<file path="config.mk">
export PLATFORM = ihp-sg13g2
export DESIGN_NAME = vta_mem_read_arbiter
export DESIGN_NICKNAME = d
export VERILOG_FILES = /design/src/rtl/vta_mem_arb_pkg.sv /design/src/rtl/vta_rr_arbiter.sv /design/src/rtl/vta_mem_read_arbiter.sv
export SDC_FILE = /design/constraint.sdc
export NUM_CORES = 1
export LEC_CHECK = 0
export BUFFER_PORTS_ARGS = -buffer_cell sg13g2_buf_2
export CORE_UTILIZATION = 35
export DETAILED_ROUTE_END_ITERATION = 8
export PLACE_DENSITY = 0.72
export SETUP_SLACK_MARGIN = 0.5
export SKIP_CTS_REPAIR_TIMING = 1
export SLEW_MARGIN = 5
export SYNTH_ARGS = -nofsm -noshare
export SYNTH_HDL_FRONTEND = slang
export SYNTH_SLANG_ARGS = --single-unit
</file>
<file path="constraint.sdc">
create_clock -name clock -period 1.31 [get_ports clock]
set_input_delay 0.0655 -clock clock [delete_from_list [all_inputs] [get_ports clock]]
set_output_delay 0.0655 -clock clock [all_outputs]
set_load 0.01 [all_outputs]
</file>
<file path="src/rtl/vta_mem_arb_pkg.sv">
// vta_mem_arb_pkg: shared defaults, client index type and counter-width helper for the VTA memory read arbiter
package vta_mem_arb_pkg;
   localparam int ADDR_W_D = 32;
   localparam int DATA_W_D = 64;
   localparam int LEN_W_D  = 8;
   localparam int ID_W_D   = 8;
   typedef logic [2:0] idx_t;
   function automatic int cnt_w(input int max_out);
      return $clog2(max_out + 1);
   endfunction
endpackage

</file>
<file path="src/rtl/vta_rr_arbiter.sv">
// vta_rr_arbiter: round-robin picker over NUM_REQ requests
// Ports: clock, reset (async active-low), req (request vector), adv (a grant was
// taken this cycle, move the pointer past the grantee), gnt (one-hot), idx (grantee index).
module vta_rr_arbiter import vta_mem_arb_pkg::*; #(
   parameter int NUM_REQ = 4
) (
   input  logic               clock,
   input  logic               reset,
   input  logic [NUM_REQ-1:0] req,
   input  logic               adv,
   output logic [NUM_REQ-1:0] gnt,
   output idx_t               idx
);
   idx_t ptr;
   logic [NUM_REQ-1:0] hi, pick;
   // Prefer requests at or above the pointer; fall back to the full vector to wrap around.
   always_comb begin
      hi = '0;
      idx = '0;
      for (int k = 0; k < NUM_REQ; k++) hi[k] = req[k] && idx_t'(k) >= ptr;
      pick = |hi ? hi : req;
      for (int k = NUM_REQ - 1; k >= 0; k--) if (pick[k]) idx = idx_t'(k);
   end
   assign gnt = pick & (~pick + NUM_REQ'(1));
   always_ff @(posedge clock or negedge reset)
      if (!reset) ptr <= '0;
      else if (adv) ptr <= idx == idx_t'(NUM_REQ - 1) ? '0 : idx + idx_t'(1);
endmodule

</file>
<file path="src/rtl/vta_mem_read_arbiter.sv">
// vta_mem_read_arbiter: shares one AXI read channel (AR + R) among NUM_REQ VTA read clients
// Ports: clock, reset (async active-low); req_ar_* client requests (sliced per client),
// req_r_* routed read beats; mem_ar_* registered AR to memory (id = grantee index);
// mem_r_* read beats from memory (no backpressure); busy, err (sticky protocol error).
// Optional: define VTA_MEM_ARB_PERF_EN to add perf_grant/perf_stall 32-bit per-client counters.
module vta_mem_read_arbiter import vta_mem_arb_pkg::*; #(
   parameter int NUM_REQ = 4,
   parameter int ADDR_W  = ADDR_W_D,
   parameter int DATA_W  = DATA_W_D,
   parameter int LEN_W   = LEN_W_D,
   parameter int ID_W    = ID_W_D,
   parameter int MAX_OUT = 2
) (
   input  logic                      clock,
   input  logic                      reset,
   input  logic [NUM_REQ-1:0]        req_ar_valid,
   output logic [NUM_REQ-1:0]        req_ar_ready,
   input  logic [NUM_REQ*ADDR_W-1:0] req_ar_addr,
   input  logic [NUM_REQ*LEN_W-1:0]  req_ar_len,
   output logic [NUM_REQ-1:0]        req_r_valid,
   output logic [DATA_W-1:0]         req_r_data,
   output logic [NUM_REQ-1:0]        req_r_last,
   output logic                      mem_ar_valid,
   input  logic                      mem_ar_ready,
   output logic [ADDR_W-1:0]         mem_ar_addr,
   output logic [ID_W-1:0]           mem_ar_id,
   output logic [LEN_W-1:0]          mem_ar_len,
   input  logic                      mem_r_valid,
   input  logic [DATA_W-1:0]         mem_r_data,
   input  logic                      mem_r_last,
   input  logic [ID_W-1:0]           mem_r_id,
   output logic                      busy,
   output logic                      err
`ifdef VTA_MEM_ARB_PERF_EN
   ,
   output logic [NUM_REQ*32-1:0]     perf_grant,
   output logic [NUM_REQ*32-1:0]     perf_stall
`endif
);
   localparam int CW = cnt_w(MAX_OUT);
   logic [CW-1:0] cnt [NUM_REQ];
   logic [NUM_REQ-1:0] elig, gnt, held, dec;
   idx_t idx;
   logic load, grant, bad_id, orphan;
   for (genvar i = 0; i < NUM_REQ; i++) begin : g_cli
      assign elig[i] = req_ar_valid[i] && cnt[i] < CW'(MAX_OUT);
      assign held[i] = cnt[i] != '0;
      assign req_r_valid[i] = mem_r_valid && mem_r_id == ID_W'(i);
      assign req_r_last[i] = req_r_valid[i] && mem_r_last;
      assign dec[i] = req_r_last[i] && held[i];
   end
   vta_rr_arbiter #(.NUM_REQ(NUM_REQ)) u_rr (
      .clock(clock),
      .reset(reset),
      .req(elig),
      .adv(grant),
      .gnt(gnt),
      .idx(idx)
   );
   // Reset gates the grant so no client sees ready while the block is held in reset.
   assign load = (!mem_ar_valid || mem_ar_ready) && reset;
   assign req_ar_ready = load ? gnt : '0;
   assign grant = |req_ar_ready;
   assign req_r_data = mem_r_data;
   assign bad_id = mem_r_valid && int'(mem_r_id) >= NUM_REQ;
   // A last beat with nothing outstanding is still routed, but the counter stays at zero.
   assign orphan = |(req_r_last & ~held);
   assign busy = mem_ar_valid || |held;
   always_ff @(posedge clock or negedge reset)
      if (!reset) begin
         mem_ar_valid <= 1'b0;
         mem_ar_addr <= '0;
         mem_ar_id <= '0;
         mem_ar_len <= '0;
         err <= 1'b0;
         for (int k = 0; k < NUM_REQ; k++) cnt[k] <= '0;
      end else begin
         if (grant) begin
            mem_ar_valid <= 1'b1;
            mem_ar_addr <= req_ar_addr[int'(idx)*ADDR_W +: ADDR_W];
            mem_ar_id <= ID_W'(idx);
            mem_ar_len <= req_ar_len[int'(idx)*LEN_W +: LEN_W];
         end else if (mem_ar_ready) mem_ar_valid <= 1'b0;
         err <= err || bad_id || orphan;
         for (int k = 0; k < NUM_REQ; k++) cnt[k] <= cnt[k] + CW'(req_ar_ready[k]) - CW'(dec[k]);
      end
`ifdef VTA_MEM_ARB_PERF_EN
   always_ff @(posedge clock or negedge reset)
      if (!reset) begin
         perf_grant <= '0;
         perf_stall <= '0;
      end else for (int k = 0; k < NUM_REQ; k++) begin
         perf_grant[k*32 +: 32] <= perf_grant[k*32 +: 32] + 32'(req_ar_ready[k]);
         perf_stall[k*32 +: 32] <= perf_stall[k*32 +: 32] + 32'(req_ar_valid[k] && !req_ar_ready[k]);
      end
`endif
endmodule

</file>
==> results of run 1 <==
-- cells in the mapped netlist, types with 8 or more instances --
library cell,n,area share
a221oi_1,44,0.085
a21o_1,43,0.072
buf_2,16,0.019
inv_1,12,0.0086
nor2_1,12,0.012
nand2_1,91,0.087
a21oi_1,84,0.10
nand2b_1,8,0.0096
buf_1,76,0.073
dfrbpq_1,54,0.35
o21ai_1,16,0.019
buf_8,17,0.053
-- sequential cells by signal (all words and copies together), names as in the netlist --
signal	flops
u_rr.ptr	2
mem_ar_id	2
err	1
mem_ar_addr	32
mem_ar_valid	1
mem_ar_len	8
cnt	8
-- cell type report --
class / instances / area, um2
fill: 1211 / 9903
tie: 6 / 43.55
clock buffer: 9 / 212.3
clock inverter: 2 / 10.89
inverter: 13 / 83.46
timing repair buffer: 374 / 4291
sequential: 54 / 2656
multi-input combinational: 348 / 3828
-- metal layers --
layer / vias up / global-route usage / part of all wire
Metal1: 2396 / - / -
Metal2: 2192 / 0.2054 / 0.53
Metal3: 141 / 0.1373 / 0.43
Metal4: 11 / 0.004620 / 0.034
Metal5: - / 0 / 0.0026
-- report_power, final --
part | switching [mW] | internal, mW
clock network | 0.421 | 0.511
registers | 0.304 | 3.29
logic | 2.30 | 2.78
-- worst register-to-register path, stage delays in order, from the launching register on --
cell and delay, ns:
dfrbpq_2 0.22, buf_8 0.09, nand3b_1 0.08, and3_1 0.11, a221oi_1 0.15, buf_2 0.15
buf_8 0.11, buf_16 0.09, a21oi_2 0.05, a221oi_1 0.20, a21o_1 0.13
-- kinds of logic after synthesis --
group | after synthesis | synth area share
AOI/OAI and AO/OA | 191 | 0.2826
buffers and inverters | 131 | 0.1890
DFF | 54 | 0.3501
other | 1 | 0.0009604
and+or+nand+nor | 153 | 0.1698
xor gates and xnor gates | 4 | 0.007683
-- final timing paths --
kind                                 from              end  slack (ns)  depth (start not counted)
max                           u_rr.ptr[1]  mem_ar_addr[13]       -0.18                         10
max in group asynchronous           reset    mem_ar_len[3]        0.57                          5
max reg2reg                   u_rr.ptr[1]  mem_ar_addr[13]       -0.18                         10
min reg2reg                  mem_ar_id[1]     mem_ar_id[1]        0.29                          2
min in group asynchronous           reset  mem_ar_addr[25]        0.22                          2
min                        mem_r_data[45]   req_r_data[45]        0.13                          0
-- metrics by stage --
step / hold slack, ns / utilization / worst slack, ns / total power [mW] / std cells
global placement: 0.1310 / 0.4639 / -0.2085 / 7.759 / 770
CTS: 0.1197 / 0.4745 / -0.2883 / 8.756 / 781
finish: 0.1310 / 0.5291 / -0.1820 / 9.612 / 806
detailed placement: 0.1310 / 0.4639 / -0.1998 / 7.803 / 770
floorplan: 0.1625 / - / 0.03655 / 6.137 / 539
global route: 0.1201 / 0.5291 / -0.2751 / 10.19 / 806
==> flow_summary.ini, run 1 <==
[sta]
hold_violations = 0
min_period_ns = 1.492
finalCritPeriodShare = 1.139
tns_ns = -4.621
fmax_mhz = 670.3
worst_slack_ns = -0.1820
setup_viol = 46
worstMarginPinSlew_ns = 0.2200
drv_fanout = 0
finalMaxSlewViolations = 0
rsz0062_at_grt = true
skew_ns = 0.004257
max_slew_margin = 0.9123

[critical_path]
cp-end-kind = register
required_ns = 1.36
max_stage_delay_ns = 0.22
critPathSlowestCell = dfrbpq_2
critPathBufInv = 4
arrival_ns = 1.55
crit_chain = buf_8, nand3b_1, and3_1, a221oi_1, buf_2, buf_8, buf_16, a21oi_2, a221oi_1, a21o_1
cp_top_family = compound AO/OA/AOI/OAI gates
critical_path_class = reg -> reg
critPathLaunchType = register
crit_path_max_fanout = 8

[floorplan]
core_area_mm2 = 0.02103
die-height_um = 181.9
pin_count = 368
tap-cell-count = 0
floorplan.die_area_mm2 = 0.03310
fp-row-count = 38
start_util = 0.3594
die_w_um = 181.9

[finish]
layout_common_cells = buf_2 (255), nand2_1 (86), buf_8 (56)
final_cell_area_mm2 = 0.01113
final_nets = 1047
antenna_cells = 0
final_common_cell = buf_2
area_growth_pct = 47.23
drive_gt1_frac = 0.5136

[grt]
grt_usage = 0.08488
grt_pass1_wl_mm = 32.14
globalRouteOverflowTotal = 0
antenna_found_initial = 0
grt_max_degree = 9
grt_pass1_vias = 4671

[route]
drt_iter0_drc = 240
drt_pass1_iterations = 5
vias_per_cell = 5.881
wl_per_cell_um = 28.95
ant_nets = 0
wl_metal4_um = 802
metal3_length_mm = 10.12
wirelength_mm = 23.33
drt-metal2-wl_mm = 12.35
vias = 4740
drcViolationCount = 0

[synthesis]
yosys_warnings = 1
ys_seq_area_frac = 0.3501
ys_seq_elements = 54
syn_inst = 534
synth_area_mm2 = 0.007557
syn_area_per_cell_um2 = 14.15
synth_top_flop_cell = dfrbpq_1
synth_cell_types = 32

[placement]
placed_area_mm2 = 0.009756
place.gp.congestion = 0.6071
dp.final_hpwl_mm = 18.55
io_buffers = 233

[clock_network]
htreeDepth = 3
cts.clk_slew.worst_paths_ns = 0.03
cts_sinks = 54
clockRootBuffer = buf_8
ctsLongestPathBuffers = 2
clock_latency_ns = 0.18
cts_tree = built
cts_buffers = 9

[flow_run]
max-cap-violations = 0

[status]
outcome = finished with violations
violations = setup timing

[power_and_ir_drop]
p_per_area_mw_per_mm2 = 864.0
power_leakage_nw = 718.7
peakVddDrop_uv = 12050

[hold_path]
hold_class = in -> out
(Power assumes the default switching activity.)
==> run 2, diff against run 1 <==
Settings changed: CORE_UTILIZATION 35 to 39, PLACE_DENSITY 0.72 to 0.79, SLEW_MARGIN 5 to 20.
==> run 2 against run 1 <==
  * The flow still finishes with violations (setup timing)
  * Clock skew barely moved
  * Critical path type unchanged
  * Hold slack did not move
  * Combinational power fell by 11%
  * Cell count rose by 0.37%
  * Sequential cell count did not move
  * Register-to-register slack improved by 0.03 ns
  * First-iteration DRC count rose by 30%
  * Total power fell by 5.4%
  * Die area fell by 8.3%
  * Global-route usage rose by 0.77 points
  * Final area fell by 4.5%
==> flow_summary.ini, run 2 (synthesized netlist as in run 1, its figures left out) <==
[sta]
hold_violations = 0
finalCritPeriodShare = 1.118
skew_ns = 0.004140
setup_viol = 47
worst_slack_ns = -0.1551
min_period_ns = 1.465
max_slew_margin = 0.9238
finalMaxSlewViolations = 0
fmax_mhz = 682.5
worstMarginPinSlew_ns = 0.1910
rsz0062_at_grt = true
tns_ns = -4.780
drv_fanout = 0

[clock_network]
cts_buffers = 9
cts_tree = built
clockRootBuffer = buf_8
cts.clk_slew.worst_paths_ns = 0.03
ctsLongestPathBuffers = 2
clock_latency_ns = 0.18
htreeDepth = 3
cts_sinks = 54

[route]
drt_iter0_drc = 313
ant_nets = 0
wl_per_cell_um = 28.02
wirelength_mm = 22.67
drt_pass1_iterations = 4
drcViolationCount = 0
vias_per_cell = 5.824
vias = 4712

[floorplan]
floorplan.die_area_mm2 = 0.03035
pin_count = 368
die-height_um = 174.2
core_area_mm2 = 0.01888
fp-row-count = 36
start_util = 0.4003
tap-cell-count = 0
die_w_um = 174.2

[grt]
grt_usage = 0.09256
grt_pass1_vias = 4766
globalRouteOverflowTotal = 0
grt_pass1_wl_mm = 32.26
antenna_found_initial = 0
grt_max_degree = 9

[finish]
drive_gt1_frac = 0.4549
final_cell_area_mm2 = 0.01062
largest_reg_flops = 32
area_growth_pct = 40.58
top_regs = mem_ar_addr (32), cnt (8), mem_ar_len (8)
final_common_cell = buf_2
layout_common_cells = buf_2 (258), nand2_1 (84), a21oi_1 (84)
final_nets = 1045
top_register = mem_ar_addr
antenna_cells = 0

[critical_path]
reg2reg_depth = 11
arrival_ns = 1.52
critical_path_class = reg -> reg
crit_cells = 11
r2r_slack_ns = -0.16
critPathBufInv = 5
cp_top_family = buffers and inverters
crit_chain = nand2b_2, buf_8, o21ai_1, or4_1, inv_4, a221oi_1, buf_2, buf_4, buf_1, a221oi_1, a21o_1
cp-end-kind = register
required_ns = 1.37
reg2reg_to = mem_ar_addr[8]
r2r_start = cnt[5]
max_stage_delay_ns = 0.20
critPathSlowestCell = dfrbpq_2
crit_path_max_fanout = 8
cp_common_cell = a221oi_1
critPathLaunchType = register

[placement]
placed_area_mm2 = 0.009678
io_buffers = 233
place.gp.congestion = 0.6056
dp.final_hpwl_mm = 18.71

[flow_run]
max-cap-violations = 0

[power_and_ir_drop]
peakVddDrop_uv = 11790
p_per_area_mw_per_mm2 = 855.7
power_leakage_nw = 603.9

[status]
violations = setup timing
outcome = finished with violations

[hold_path]
hold_class = in -> out
min_to = req_r_data[15]
worstHoldPathCells = 0
min-delay-start = mem_r_data[15]
==> run 2: cell count changes in the layout (fill, tap and decap cells not counted), sizes merged <==
cell and change:
buf +3
==> run 2: report_power, final <==
| part | internal (mW) | total [mW] | switching (mW) |
|---|---|---|---|
| combinational | 2.41 | 4.53 | 2.12 |
| sequential | 3.29 | 3.59 | 0.296 |
| clock | 0.554 | 0.968 | 0.414 |
==> run 2: per-stage QoR <==
| stage | hold slack [ns] | power (mW) | util | cells | setup WS [ns] |
|---|---|---|---|---|---|
| 3_5_place_dp | 0.1310 | 7.718 | 0.5127 | 772 | -0.1859 |
| 3_3_place_gp | 0.1310 | 7.639 | 0.5123 | 771 | -0.1176 |
| 2_1_floorplan | 0.1625 | 6.137 | - | 539 | 0.03655 |
| 4_1_cts | 0.1207 | 8.709 | 0.5264 | 788 | -0.2119 |
| 6_report | 0.1310 | 9.090 | 0.5628 | 809 | -0.1551 |
| 5_1_grt | 0.1178 | 9.640 | 0.5628 | 809 | -0.2115 |
==> run 2: how the worst max path moves through the flow <==
stage | startpoint | end
3_5_place_dp | u_rr.ptr[1] | mem_ar_addr[9]
5_1_grt | u_rr.ptr[1] | mem_ar_addr[23]
2_1_floorplan | cnt[7] | mem_ar_addr[0]
3_3_place_gp | u_rr.ptr[1] | mem_ar_addr[7]
6_report | cnt[5] | mem_ar_addr[8]
4_1_cts | u_rr.ptr[1] | mem_ar_addr[8]
==> run 2: layout make-up <==
class	instances	area (um2)
fillers	1060	8254
repair buffers	372	3972
multi-input cells	348	3603
flip-flops and latches	54	2656
clock buffers	14	248.6
inverters	13	88.91
tie cells	6	43.55
clock inverters	2	10.89
==> run 2: metal layers <==
metal	wire length, um	global-route usage	vias up
Metal5	5	0	-
Metal4	765	0.001940	2
Metal3	10140	0.1507	125
Metal2	11760	0.2262	2199
Metal1	-	-	2386
==> run 3, diff against run 2 <==
Settings changed: BUFFER_PORTS_ARGS -buffer_cell sg13g2_buf_2 to -buffer_cell sg13g2_buf_4, CORE_UTILIZATION 39 to 46, PLACE_DENSITY 0.79 to 0.88.
Clock period 1.31 ns to 1.75 ns, I/O delays scaled along.
==> run 3 against run 2 <==
  * The run now ends clean
  * Routed wire length up 11%
  * Final area increased by 11%
  * Clock power is 52% lower
  * First-iteration DRC count grew 11%
  * Largest power group unchanged
  * Die area is 12% lower
  * Via count increased by 3.2%
==> flow_summary.ini, run 3 (synthesized netlist as in run 1, its figures left out) <==
[floorplan]
fp-row-count = 33
core_area_mm2 = 0.01593
die-height_um = 163.2
start_util = 0.4745
die_w_um = 163.2
floorplan.die_area_mm2 = 0.02662
tap-cell-count = 0
pin_count = 368

[critical_path]
required_ns = 1.66
critPathSlowestCell = dfrbpq_2
cp_common_cell = buf_2
critPathLaunchType = register
crit_path_max_fanout = 8
cp-end-kind = output pin
crit_chain = buf_2, nand3b_1, nand3_1, a221oi_1, buf_4, buf_2, nand2_2, inv_2, buf_8
arrival_ns = 1.46
critical_path_class = reg -> out
max_stage_delay_ns = 0.24

[placement]
place.gp.congestion = 0.5792
dp.final_hpwl_mm = 19.94
dp_cells = 733
pre_cts_ws_ns = 0.06887
io_buffers = 233

[power_and_ir_drop]
p_total_mw = 7.259
power_leakage_nw = 396.9
p_per_area_mw_per_mm2 = 618.4
peakVddDrop_uv = 23600

[grt]
globalRouteOverflowTotal = 0
metal2_usage = 0.2958
grt_pass1_vias = 4591
antenna_found_initial = 0
grt_max_degree = 9
busiest_layer = Metal2
use_metal3 = 0.1589
use_metal4 = 0.003447
grt_pass1_wl_mm = 32.88
grt_usage = 0.1105

[route]
wirelength_mm = 25.22
vias = 4865
drt_iter0_drc = 348
drcViolationCount = 0
wl_per_cell_um = 32.29
vias_per_cell = 6.229
ant_nets = 0
drt_pass1_iterations = 4

[sta]
rsz0062_at_grt = true
finalCritPeriodShare = 0.8818
skew_ns = 0.006086
hold_violations = 0
setup_viol = 0
finalMaxSlewViolations = 0
worst_slack_ns = 0.2068
drv_fanout = 0
worstMarginPinSlew_ns = 0.2505
fmax_mhz = 648.0
max_slew_margin = 0.9001
min_period_ns = 1.543

[clock_network]
cts_tree = built
cts_sinks = 54
cts_buffers = 9
ctsLongestPathBuffers = 2
htreeDepth = 3
clockRootBuffer = buf_4
clock_latency_ns = 0.23
cts.clk_slew.worst_paths_ns = 0.05

[finish]
antenna_cells = 0
final_nets = 1022
final_cells = 781
area_growth_pct = 55.34
fillCellCount = 674
final_common_cell = buf_4
top_register = mem_ar_addr
drive_gt1_frac = 0.4558
top_regs = mem_ar_addr (32), cnt (8), mem_ar_len (8)
layout_common_cells = buf_4 (251), nand2_1 (86), a21oi_1 (61)
largest_reg_flops = 32

[hold_path]
hold_class = in -> reg

[flow_run]
max-cap-violations = 0

[status]
outcome = complete, no violations
## run 3: cell count changes in the layout (fill, tap and decap cells not counted), sizes merged
cell	change
buf	-28
## run 3: worst paths after layout
check | endpoint | slack, ns | from | cells past startpoint
worst max-delay path | req_ar_ready[3] | 0.21 | u_rr.ptr[1] | 9
worst min-delay path | mem_ar_addr[8] | 0.1 | req_ar_addr[72] | 4
worst max register to register | mem_ar_addr[21] | 0.21 | u_rr.ptr[1] | 10
worst min register to register | mem_ar_id[1] | 0.31 | mem_ar_id[1] | 2
max in group asynchronous | mem_ar_id[1] | 0.69 | reset | 5
min in group asynchronous | mem_ar_addr[12] | 0.30 | reset | 2
## run 3: metrics by stage
stage	util	hold slack, ns	TNS, ns	cell area, um2
2_1_floorplan	-	0.1845	0	7593
3_3_place_gp	0.6456	0.1750	0	10280
3_5_place_dp	0.6456	0.1750	0	10280
4_1_cts	0.6545	0.09447	-0.07554	10420
5_1_grt	0.7371	0.08233	0	11740
6_report	0.7371	0.09886	0	11740
## run 3: layout make-up
class / instances / area (um2) / share of cell area
repair buffers: 349 / 5180 / 0.4413
multi-input cells: 348 / 3638 / 0.3099
flip-flops and latches: 54 / 2656 / 0.2263
clock buffers: 9 / 130.6 / 0.01113
inverters: 13 / 79.83 / 0.006801
tie cells: 6 / 43.55 / 0.003709
clock inverters: 2 / 10.89 / 0.0009274
## run 3: critical path, delay by kind of cell (launching register included)
kind                   cells  cell delay (ns)
flip-flops                 1             0.24
AO/OA/AOI/OAI              1             0.24
buffers and inverters      5             0.53
AND/OR/NAND/NOR            3             0.23
## run 3: report_power, final
group / switching, mW / total (mW) / internal [mW]
Combinational: 1.77 / 4.08 / 2.30
Clock: 0.267 / 0.460 / 0.194
Sequential: 0.264 / 2.72 / 2.46
Total: 2.30 / 7.26 / 4.95
## run 3: metal layers
metal / routed length, um / vias up
Metal5: 3 / -
Metal4: 1538 / 2
Metal3: 9667 / 259
Metal2: 14010 / 2263
Metal1: - / 2341
